`src/rtl/mc_pkg.sv`:
```
// Shared encodings for the multicycle controller: state codes, opcode map,
// ALU/PC select codes and the control bundle produced by the output decoder.
package mc_pkg;

  typedef enum logic [3:0] {
    S_FETCH  = 4'd0,
    S_DECODE = 4'd1,
    S_EXEC_R = 4'd2,
    S_EXEC_I = 4'd3,
    S_ADDR   = 4'd4,
    S_MEM_RD = 4'd5,
    S_MEM_WR = 4'd6,
    S_WB_R   = 4'd7,
    S_WB_MEM = 4'd8,
    S_BRANCH = 4'd9,
    S_JUMP   = 4'd10,
    S_HALT   = 4'd11
  } state_t;

  localparam logic [3:0] OP_RTYPE = 4'd0;
  localparam logic [3:0] OP_ITYPE = 4'd1;
  localparam logic [3:0] OP_LW    = 4'd2;
  localparam logic [3:0] OP_SW    = 4'd3;
  localparam logic [3:0] OP_BEQ   = 4'd4;
  localparam logic [3:0] OP_BNE   = 4'd5;
  localparam logic [3:0] OP_JMP   = 4'd6;
  localparam logic [3:0] OP_HALT  = 4'd15;

  localparam logic [2:0] ALU_ADD   = 3'd0;
  localparam logic [2:0] ALU_SUB   = 3'd1;
  localparam logic [2:0] ALU_FUNCT = 3'd7;

  localparam logic [1:0] SRCB_B    = 2'd0;
  localparam logic [1:0] SRCB_ONE  = 2'd1;
  localparam logic [1:0] SRCB_IMM  = 2'd2;
  localparam logic [1:0] SRCB_BOFF = 2'd3;

  localparam logic [1:0] PC_ALU    = 2'd0;
  localparam logic [1:0] PC_ALUOUT = 2'd1;
  localparam logic [1:0] PC_JUMP   = 2'd2;

  typedef struct packed {
    logic       pc_write;
    logic       ir_write;
    logic       ab_write;
    logic       aluout_write;
    logic       mdr_write;
    logic       reg_write;
    logic       mem_read;
    logic       mem_write;
    logic       iord;
    logic       mem_to_reg;
    logic       alu_src_a;
    logic [1:0] alu_src_b;
    logic [2:0] alu_op;
    logic [1:0] pc_src;
    logic       halted;
    logic       illegal;
  } ctl_t;

  // Opcode map out of DECODE; S_FETCH marks an illegal opcode.
  function automatic state_t dispatch(input logic [3:0] op);
    case (op)
      OP_RTYPE:       return S_EXEC_R;
      OP_ITYPE:       return S_EXEC_I;
      OP_LW, OP_SW:   return S_ADDR;
      OP_BEQ, OP_BNE: return S_BRANCH;
      OP_JMP:         return S_JUMP;
      OP_HALT:        return S_HALT;
      default:        return S_FETCH;
    endcase
  endfunction

endpackage

```
`src/rtl/mc_out_decode.sv`:
```
// Control decode: selects follow the state alone, while the memory-completion
// enables and the branch/illegal qualifiers also look at the live inputs.
module mc_out_decode
  import mc_pkg::*;
#(
  parameter int OP_W = 4
) (
  input  state_t          state,
  input  logic [OP_W-1:0] opcode,
  input  logic            alu_zero,
  input  logic            mem_ready,
  output ctl_t            ctl
);

  logic [3:0] op_s;
  assign op_s = 4'(opcode);

  // Per-state control decode
  always_comb begin
    ctl = '0;
    case (state)
      S_FETCH: begin
        ctl.mem_read  = 1'b1;
        ctl.alu_src_b = SRCB_ONE;
        ctl.alu_op    = ALU_ADD;
        if (mem_ready) begin
          ctl.ir_write = 1'b1;
          ctl.pc_write = 1'b1;
        end else begin
          ctl.ir_write = 1'b0;
          ctl.pc_write = 1'b0;
        end
      end
      S_DECODE: begin
        ctl.ab_write     = 1'b1;
        ctl.aluout_write = 1'b1;
        ctl.alu_src_b    = SRCB_BOFF;
        ctl.alu_op       = ALU_ADD;
        ctl.illegal      = (dispatch(op_s) == S_FETCH);
      end
      S_EXEC_R: begin
        ctl.alu_src_a    = 1'b1;
        ctl.alu_src_b    = SRCB_B;
        ctl.alu_op       = ALU_FUNCT;
        ctl.aluout_write = 1'b1;
      end
      S_EXEC_I, S_ADDR: begin
        ctl.alu_src_a    = 1'b1;
        ctl.alu_src_b    = SRCB_IMM;
        ctl.alu_op       = ALU_ADD;
        ctl.aluout_write = 1'b1;
      end
      S_MEM_RD: begin
        ctl.mem_read = 1'b1;
        ctl.iord     = 1'b1;
        if (mem_ready) begin
          ctl.mdr_write = 1'b1;
        end else begin
          ctl.mdr_write = 1'b0;
        end
      end
      S_MEM_WR: begin
        ctl.mem_write = 1'b1;
        ctl.iord      = 1'b1;
      end
      S_WB_R: begin
        ctl.reg_write  = 1'b1;
        ctl.mem_to_reg = 1'b0;
      end
      S_WB_MEM: begin
        ctl.reg_write  = 1'b1;
        ctl.mem_to_reg = 1'b1;
      end
      S_BRANCH: begin
        ctl.alu_src_a = 1'b1;
        ctl.alu_src_b = SRCB_B;
        ctl.alu_op    = ALU_SUB;
        ctl.pc_src    = PC_ALUOUT;
        if ((op_s == OP_BEQ && alu_zero) || (op_s == OP_BNE && !alu_zero)) begin
          ctl.pc_write = 1'b1;
        end else begin
          ctl.pc_write = 1'b0;
        end
      end
      S_JUMP: begin
        ctl.pc_write = 1'b1;
        ctl.pc_src   = PC_JUMP;
      end
      S_HALT: begin
        ctl.halted = 1'b1;
      end
      default: begin
        ctl = '0;
      end
    endcase
  end

endmodule

```
`src/rtl/multicycle_control.sv`:
```
// Multicycle CPU control unit: state register and next-state logic; output
// decode lives in mc_out_decode and is forced quiet while reset is held.
module multicycle_control
  import mc_pkg::*;
#(
  parameter int OP_W    = 4,
  parameter int ALUOP_W = 3
) (
  input  logic               CLK,
  input  logic               RST_N,
  input  logic [OP_W-1:0]    opcode,
  input  logic               alu_zero,
  input  logic               mem_ready,
  output logic               pc_write,
  output logic               ir_write,
  output logic               ab_write,
  output logic               aluout_write,
  output logic               mdr_write,
  output logic               reg_write,
  output logic               mem_read,
  output logic               mem_write,
  output logic               iord,
  output logic               mem_to_reg,
  output logic               alu_src_a,
  output logic [1:0]         alu_src_b,
  output logic [ALUOP_W-1:0] alu_op,
  output logic [1:0]         pc_src,
  output logic               halted,
  output logic               illegal,
  output logic [3:0]         state
);

  state_t     state_r;
  ctl_t       ctl_s;
  ctl_t       ctl_q_s;
  logic [3:0] op_s;

  assign op_s = 4'(opcode);

  // State register with next-state selection
  always_ff @(posedge CLK or negedge RST_N) begin
    if (!RST_N) begin
      state_r <= S_FETCH;
    end else begin
      case (state_r)
        S_FETCH:  state_r <= mem_ready ? S_DECODE : S_FETCH;
        S_DECODE: state_r <= dispatch(op_s);
        S_EXEC_R: state_r <= S_WB_R;
        S_EXEC_I: state_r <= S_WB_R;
        S_ADDR:   state_r <= (op_s == OP_SW) ? S_MEM_WR : S_MEM_RD;
        S_MEM_RD: state_r <= mem_ready ? S_WB_MEM : S_MEM_RD;
        S_MEM_WR: state_r <= mem_ready ? S_FETCH : S_MEM_WR;
        S_WB_R:   state_r <= S_FETCH;
        S_WB_MEM: state_r <= S_FETCH;
        S_BRANCH: state_r <= S_FETCH;
        S_JUMP:   state_r <= S_FETCH;
        S_HALT:   state_r <= S_HALT;
        default:  state_r <= S_FETCH;
      endcase
    end
  end

  mc_out_decode #(
    .OP_W(OP_W)
  ) u_out_decode (
    .state     (state_r),
    .opcode    (opcode),
    .alu_zero  (alu_zero),
    .mem_ready (mem_ready),
    .ctl       (ctl_s)
  );

  // FETCH decodes mem_read high, so reset must mask the bundle directly.
  assign ctl_q_s = RST_N ? ctl_s : '0;

  assign pc_write     = ctl_q_s.pc_write;
  assign ir_write     = ctl_q_s.ir_write;
  assign ab_write     = ctl_q_s.ab_write;
  assign aluout_write = ctl_q_s.aluout_write;
  assign mdr_write    = ctl_q_s.mdr_write;
  assign reg_write    = ctl_q_s.reg_write;
  assign mem_read     = ctl_q_s.mem_read;
  assign mem_write    = ctl_q_s.mem_write;
  assign iord         = ctl_q_s.iord;
  assign mem_to_reg   = ctl_q_s.mem_to_reg;
  assign alu_src_a    = ctl_q_s.alu_src_a;
  assign alu_src_b    = ctl_q_s.alu_src_b;
  assign alu_op       = ALUOP_W'(ctl_q_s.alu_op);
  assign pc_src       = ctl_q_s.pc_src;
  assign halted       = ctl_q_s.halted;
  assign illegal      = ctl_q_s.illegal;
  assign state        = state_r;

endmodule

```
`config.mk`:
```
export PLATFORM = asap7
export DESIGN_NAME = multicycle_control
export DESIGN_NICKNAME = d
export VERILOG_FILES = /design/src/rtl/mc_pkg.sv /design/src/rtl/mc_out_decode.sv /design/src/rtl/multicycle_control.sv
export SDC_FILE = /design/constraint.sdc
export NUM_CORES = 1
export LEC_CHECK = 0
export BUFFER_PORTS_ARGS = -buffer_cell BUFx2_ASAP7_75t_R
export CAP_MARGIN = 40
export CORE_ASPECT_RATIO = 1.4
export CORE_MARGIN = 1.5
export CORE_UTILIZATION = 30
export CORNER = WC
export CTS_BUF_LIST = BUFx16f_ASAP7_75t_R
export CTS_CLUSTER_DIAMETER = 20
export DETAILED_ROUTE_END_ITERATION = 7
export GPL_ROUTABILITY_DRIVEN = 0
export GPL_TIMING_DRIVEN = 0
export PLACE_DENSITY = 0.53
export REMOVE_ABC_BUFFERS = 1
export SLEW_MARGIN = 20
export SYNTH_ARGS = -nofsm -noshare
export SYNTH_HDL_FRONTEND = slang
export SYNTH_SLANG_ARGS = --single-unit
```
`constraint.sdc`:
```
# times in ps, capacitances in fF
create_clock -name CLK -period 415 [get_ports CLK]
set_input_delay 41.5 -clock CLK [delete_from_list [all_inputs] [get_ports CLK]]
set_output_delay 41.5 -clock CLK [all_outputs]
set_load 2 [all_outputs]
```
==> metrics.json, run 1 <==
{
  "post_synth_most_frequent_cells": "AND3x1 (13), AND2x2 (11), AO21x1 (8)",
  "timing.critical_path.arrival_ps": 366,
  "pin_count": 32,
  "cp_common_cell": "BUFx2",
  "finalSetupViolations": 0,
  "drt-wirelength-per-cell_um": 1.65,
  "drive_above_1_share": 0.600,
  "number_of_diodes": 0,
  "clock_latency_ps": 46,
  "run_status": "complete, no violations",
  "timing.critical_path.max_delay_family": "buffers and inverters",
  "worst_ep_required_time_ps": 374,
  "ant_nets": 0,
  "placement.io_buffers": 31,
  "placed_cells_incl_taps": 163,
  "synthDistinctLibCells": 30,
  "slew_at_the_pin_closest_to_its_max_slew_limit_ps": 81.6,
  "detail_route.drc_violations": 0,
  "nature_of_the_critical_path_startpoint": "flop",
  "crit_path_max_fanout": 10,
  "detailroute.via_count": 956,
  "power.leakage_nw": 199,
  "timing.final.hold_violations": 0,
  "design.final.nets": 135,
  "synth_cells": 93,
  "core.rowCount": 25,
  "post-synth-top-area-cell": "DFFASRHQNx1",
  "worst_setup_hold_path_clk_slew_ps": 9,
  "drt-total-wl_um": 289,
  "all_layer_global_routing_usage": 0.0432,
  "synth_seq_cells": 4,
  "clock_tree.htree_level_count": 1,
  "starting_drt_drc_count": 19,
  "cts_tree": "built",
  "initial_utilization": 0.312,
  "filler_cell_count": 194,
  "avgSynthCellArea_um2": 0.112,
  "design.die.area_um2": 79.8,
  "die_h_um": 9.99,
  "slew_viol_final": 0,
  "yosys_warnings": 1,
  "cts_max_path_buffers": 2,
  "dp_worst_setup_slack_ps": -16.3,
  "most_frequently_used_cell_type_in_the_post_synthesis_netlist": "AND3x1",
  "ctsRootBufferMaster": "BUFx16f",
  "final_cells": 175,
  "dp_hpwl_um": 214,
  "core_area_um2": 33.5,
  "setup_ws_ps": 7.05,
  "post_synth_instance_area_um2": 10.5,
  "asyncSetResetFlopFracSynth": 1.00,
  "setup.worst_path.end_class": "output port",
  "path_class": "reg2out",
  "power_dens_cells_nw_per_um2": 12600,
  "hold_buf_cts": 0,
  "vias_per_cell": 5.46,
  "normalized_max_slew_margin": 0.745,
  "tns_ps": 0,
  "synth.area.top_cells": "DFFASRHQNx1 (15%), AND3x1 (11%), AND2x2 (9.2%)",
  "die_width_um": 7.99,
  "cts_num_sinks": 4,
  "ys_seq_area_frac": 0.145,
  "largest_reg_flops": 4,
  "max_cap_violations": 0,
  "placedInstanceArea_um2": 12.9,
  "numCtsBuffers": 3,
  "max_clock_freq_ghz": 2.45,
  "irDropWorstVdd_mv": 4.63,
  "worst_clock_skew_ps": 0.974,
  "fin_crit_ps": 408,
  "area_growth_pct": 40.4,
  "series_of_cell_instances_along_the_critical_path": "BUFx2, AND2x2, AO21x1, OA211x2, BUFx2",
  "design_area_um2": 14.7,
  "yosys.area.top_type_share": 0.145,
  "crit_path_max_incr_delay_ps": 93,
  "timing.final.crit_share": 0.983,
  "hold_class": "in2async",
  "yosys_most_used_dff": "DFFASRHQNx1",
  "critPathSlowestCell": "DFFASRHQNx1",
  "drtPass1Iterations": 3,
  "grt_overflow_total": 0,
  "grt_pass1_wl_um": 457,
  "rsz0062_at_grt": "false",
  "cp_num_buf_inv": 2,
  "grt_start_max_net_pins": 15,
  "grt_pass1_vias": 899
}
-- routing by layer --
metal | wire length, µm | track usage | part of all wire | vias to the layer above
M7 | 0 | 0 | 0 | -
M5 | 6 | 0.0114 | 0.021 | 0
M3 | 147 | 0.0952 | 0.51 | 60
M2 | 108 | 0.0860 | 0.37 | 503
M6 | 0 | 0 | 0 | 0
M4 | 27 | 0.0140 | 0.093 | 11
M1 | - | - | - | 382
-- worst paths after layout --
kind	slack (ps)	endpoint	start	cells past startpoint
min in group CLK	49	state[3]$_DFF_PN0_	opcode[2]	2
max in group asynchronous	396	state[2]$_DFF_PN0_	RST_N	1
min	1	state[1]$_DFF_PN0_	RST_N	1
max	7	alu_src_a	state[1]$_DFF_PN0_	5
min reg2reg	139	state[2]$_DFF_PN0_	state[3]$_DFF_PN0_	2
max reg2reg	76	state[1]$_DFF_PN0_	state[0]$_DFF_PN0_	4
-- where the power goes --
part	leakage, nW	switching [W]	total, W	internal, W
Sequential	8.73	0.00000404	0.0000186	0.0000146
Combinational	169	0.0000609	0.000121	0.0000595
Clock	21.2	0.00000663	0.0000455	0.0000388
Total	199	0.0000716	0.000185	0.000113
-- kinds of logic after synthesis --
kind of cell               Yosys count  synth area share
other                                1           0.00418
and+or+nand+nor                     43             0.393
AOI/OAI and AO/OA                   21             0.220
xor gates and xnor gates             4            0.0628
DFF                                  4             0.145
adders and majority gates            1            0.0126
buffers and inverters               19             0.162
-- per-stage QoR --
stage	hold slack [ps]	util	power, W
final	1.44	0.438	0.000185
after global routing	2.29	0.438	0.000191
after CTS	1.12	0.436	0.000183
after detailed placement	49.3	0.386	0.000127
after global placement	49.6	0.386	0.000127
after floorplan	13.3	-	0.0000988
-- layout make-up --
cell class	instances	area, µm²	area share
tap	50	1.46	0.0993
timing repair buffer	40	3.05	0.208
multi-input combinational	69	7.20	0.491
sequential	4	1.52	0.103
inverter	5	0.321	0.0218
clock buffer	3	0.962	0.0655
tie	4	0.175	0.0119
-- layout by cell type, fill, tap and decap left out --
master,instances
OR4x1,1
AND3x1,13
OAI21x1,1
DFFASRHQNx1,4
BUFx2,35
INVx1,1
AO32x1,2
MAJx2,1
XNOR2x2,1
OA21x2,2
AND2x4,2
NAND2x1,1
XOR2x2,2
NOR2x1,5
OR2x2,3
INVx3,1
AND4x1,5
AND2x2,11
INVx2,2
AO21x1,8
BUFx6f,1
BUFx3,4
OA211x2,5
AND5x1,1
TIEHIx1,4
AOI211x1,1
XNOR2x1,1
BUFx16f,3
AND3x4,1
INVx4,1
AO221x1,2
-- repair_timing --
action	4_1_cts	5_1_grt
resized for setup	0	1
endpoints found under the setup margin	17	1
setup buffers	9	0
(Power assumes the default switching activity.)
==> run 2, diff against run 1 <==
--- a/config.mk
+++ b/config.mk
@@ -13,6 +13,7 @@
 export CORNER = WC
 export CTS_BUF_LIST = BUFx16f_ASAP7_75t_R
 export CTS_CLUSTER_DIAMETER = 20
+export CTS_CLUSTER_SIZE = 10
 export DETAILED_ROUTE_END_ITERATION = 7
 export GPL_ROUTABILITY_DRIVEN = 0
 export GPL_TIMING_DRIVEN = 0
==> constraint.sdc (replaced) <==
# times in ps, capacitances in fF
create_clock -name CLK -period 415 [get_ports CLK]
set_input_delay 83 -clock CLK [delete_from_list [all_inputs] [get_ports CLK]]
set_output_delay 83 -clock CLK [all_outputs]
set_load 2 [all_outputs]
==> metrics.json, run 2 (synthesis results as in run 1) <==
{
  "run_status": "finished, violations left",
  "failed_checks": "setup timing",
  "detailroute.via_count": {"value": 1052, "change": "+10%"},
  "power.leakage": {"value": 243, "unit": "nW", "change": "+22%"},
  "timing.final.hold_violations": {"value": 0, "change": "unchanged"},
  "cts_max_path_buffers": {"value": 2, "change": "unchanged"},
  "worst_setup_hold_path_clk_slew": {"value": 10, "unit": "ps", "change": "about the same"},
  "core.rowCount": {"value": 25, "change": "unchanged"},
  "path_class": "reg2out",
  "drt-total-wl": {"value": 303, "unit": "µm", "change": "+4.8%"},
  "worst_ep_required_time": {"value": 332, "unit": "ps", "change": "-41 ps"},
  "rsz0062_at_grt": "true",
  "crit_path_max_fanout": {"value": 4, "change": "-6"},
  "series_of_cell_instances_along_the_critical_path": "BUFx3, INVx4, AND2x4, AND4x2, OR2x2, BUFx6f",
  "design.die.area": {"value": 79.8, "unit": "µm²", "change": "unchanged"},
  "nature_of_the_critical_path_startpoint": "flop",
  "number_of_diodes": {"value": 0, "change": "unchanged"},
  "placed_cells_incl_taps": {"value": 163, "change": "unchanged"},
  "dp_hpwl": {"value": 214, "unit": "µm", "change": "unchanged"},
  "placement.io_buffers": {"value": 31, "change": "unchanged"},
  "ctsRootBufferMaster": "BUFx16f",
  "design.final.nets": {"value": 148, "change": "+9.6%"},
  "drt-wirelength-per-cell": {"value": 1.61, "unit": "µm", "change": "-2.4%"},
  "timing.final.crit_share": {"value": 1.03, "change": "+0.0475"},
  "grt_start_max_net_pins": {"value": 15, "change": "unchanged"},
  "detail_route.drc_violations": {"value": 0, "change": "unchanged"},
  "vias_per_cell": {"value": 5.60, "change": "+2.4%"},
  "tns": {"value": -45.7, "unit": "ps", "change": "-45.7 ps"},
  "ant_nets": {"value": 0, "change": "unchanged"},
  "numCtsBuffers": {"value": 3, "change": "unchanged"},
  "starting_drt_drc_count": {"value": 43, "change": "+24"},
  "design_area": {"value": 16.3, "unit": "µm²", "change": "+11%"},
  "max_cap_violations": {"value": 0, "change": "unchanged"},
  "clock_latency": {"value": 46, "unit": "ps", "change": "about the same"},
  "placedInstanceArea": {"value": 12.9, "unit": "µm²", "change": "unchanged"},
  "slew_at_the_pin_closest_to_its_max_slew_limit": {"value": 74.9, "unit": "ps", "change": "-6.75 ps"},
  "finalSetupViolations": {"value": 4, "change": "+4"},
  "clock_tree.htree_level_count": {"value": 1, "change": "unchanged"},
  "final_cells": {"value": 188, "change": "+7.4%"},
  "die_width": {"value": 7.99, "unit": "µm", "change": "unchanged"},
  "grt_overflow_total": {"value": 0, "change": "unchanged"},
  "core_area": {"value": 33.5, "unit": "µm²", "change": "unchanged"},
  "grt_pass1_wl": {"value": 480, "unit": "µm", "change": "+5.0%"},
  "most_frequent_standard_cell_in_the_layout_excluding_fill_and_tap_cells": "BUFx2",
  "worst_clock_skew": {"value": 0.850, "unit": "ps", "change": "-0.124 ps"},
  "max_clock_freq": {"value": 2.34, "unit": "GHz", "change": "-4.6%"},
  "cts_tree": "built",
  "timing.critical_path.arrival": {"value": 345, "unit": "ps", "change": "-22 ps"},
  "pin_count": {"value": 32, "change": "unchanged"},
  "setup_ws": {"value": -12.7, "unit": "ps", "change": "-19.7 ps"},
  "fin_crit": {"value": 428, "unit": "ps", "change": "+19.7 ps"},
  "hold_class": "in2async",
  "slew_viol_final": {"value": 0, "change": "unchanged"},
  "dp_worst_setup_slack": {"value": -57.8, "unit": "ps", "change": "-41.5 ps"},
  "die_h": {"value": 9.99, "unit": "µm", "change": "unchanged"},
  "all_layer_global_routing_usage": {"value": 0.0454, "change": "+0.00219"},
  "irDropWorstVdd": {"value": 5.52, "unit": "mV", "change": "+19%"},
  "filler_cell_count": {"value": 197, "change": "+1.5%"},
  "crit_path_max_incr_delay": {"value": 98, "unit": "ps", "change": "+5 ps"},
  "hold_buf_cts": {"value": 0, "change": "unchanged"},
  "final_cell_mix": "BUFx2 (34), BUFx3 (13), AND3x1 (11)",
  "drtPass1Iterations": {"value": 3, "change": "unchanged"},
  "largest_reg_flops": {"value": 4, "change": "unchanged"},
  "critPathSlowestCell": "DFFASRHQNx1",
  "initial_utilization": {"value": 0.312, "change": "unchanged"},
  "setup.worst_path.end_class": "output port",
  "fin_util": {"value": 0.485, "change": "+0.0474"},
  "cts_num_sinks": {"value": 4, "change": "unchanged"},
  "grt_pass1_vias": {"value": 981, "change": "+9.1%"},
  "drive_above_1_share": {"value": 0.659, "change": "+0.0594"},
  "area_growth_pct": 55.6,
  "power_dens_cells": {"value": 13000, "unit": "nW/µm²", "change": "+3.7%"},
  "normalized_max_slew_margin": {"value": 0.766, "change": "+0.0211"}
}
-- run 2: cell count changes in the layout (fill, tap and decap cells not counted), moves of 2 or more --
| cell | before | now |
|---|---|---|
| BUFx3 | 4 | 13 |
| BUFx6f | 1 | 6 |
| AND3x1 | 13 | 11 |
| INVx4 | 1 | 3 |
| AND3x2 | 0 | 2 |
-- run 2: layer usage --
metal | global-route usage | routed length [µm]
M2 | 0.0926 | 112
M3 | 0.0998 | 155
M4 | 0.0120 | 27
M5 | 0.0124 | 8
M6 | 0 | 0
M7 | 0 | 0
-- run 2: report_power, final --
| part | switching [W] | internal [W] |
|---|---|---|
| clock network | 0.00000668 | 0.0000388 |
| registers | 0.00000365 | 0.0000146 |
| logic | 0.0000675 | 0.0000806 |
| total | 0.0000779 | 0.000134 |
-- run 2: area by class of cell --
cell class                      instances  area, µm²  area share
Tap cell                               50       1.46      0.0896
Inverter                                5      0.365      0.0224
Tie cell                                4      0.175      0.0108
Timing Repair Buffer                   53       4.49       0.276
Sequential cell                         4       1.52      0.0932
Clock buffer                            3      0.962      0.0591
Multi-Input combinational cell         69       7.30       0.449
-- run 2: per-stage QoR --
step | total power [W] | hold slack, ps
2_1_floorplan | 0.0000988 | 54.8
3_3_place_gp | 0.000127 | 91.1
3_5_place_dp | 0.000127 | 90.8
4_1_cts | 0.000207 | 42.6
5_1_grt | 0.000219 | 44.0
6_report | 0.000212 | 43.6
-- run 2: worst paths after layout --
path                       cells past startpoint                from                  to  slack, ps
max                                            6  state[1]$_DFF_PN0_        aluout_write        -13
min                                            1               RST_N  state[1]$_DFF_PN0_         44
max reg2reg                                    7  state[2]$_DFF_PN0_  state[1]$_DFF_PN0_         50
min reg2reg                                    3  state[3]$_DFF_PN0_  state[2]$_DFF_PN0_        160
max in group asynchronous                      1               RST_N  state[0]$_DFF_PN0_        354
min in group CLK                               2           opcode[2]  state[3]$_DFF_PN0_         91
-- run 2: worst max-delay path, delay by kind of cell, from the launching register on --
family,cells,cell delay [ps]
buffers and inverters,3,80
flip-flops,1,98
AND/OR/NAND/NOR,3,120
-- run 2: what timing repair did --
| action | in CTS | in global routing |
|---|---|---|
| pin swaps | 4 | 3 |
| setup endpoints to repair | 20 | 12 |
| gates resized for setup | 14 | 8 |
| setup buffers | 19 | 3 |
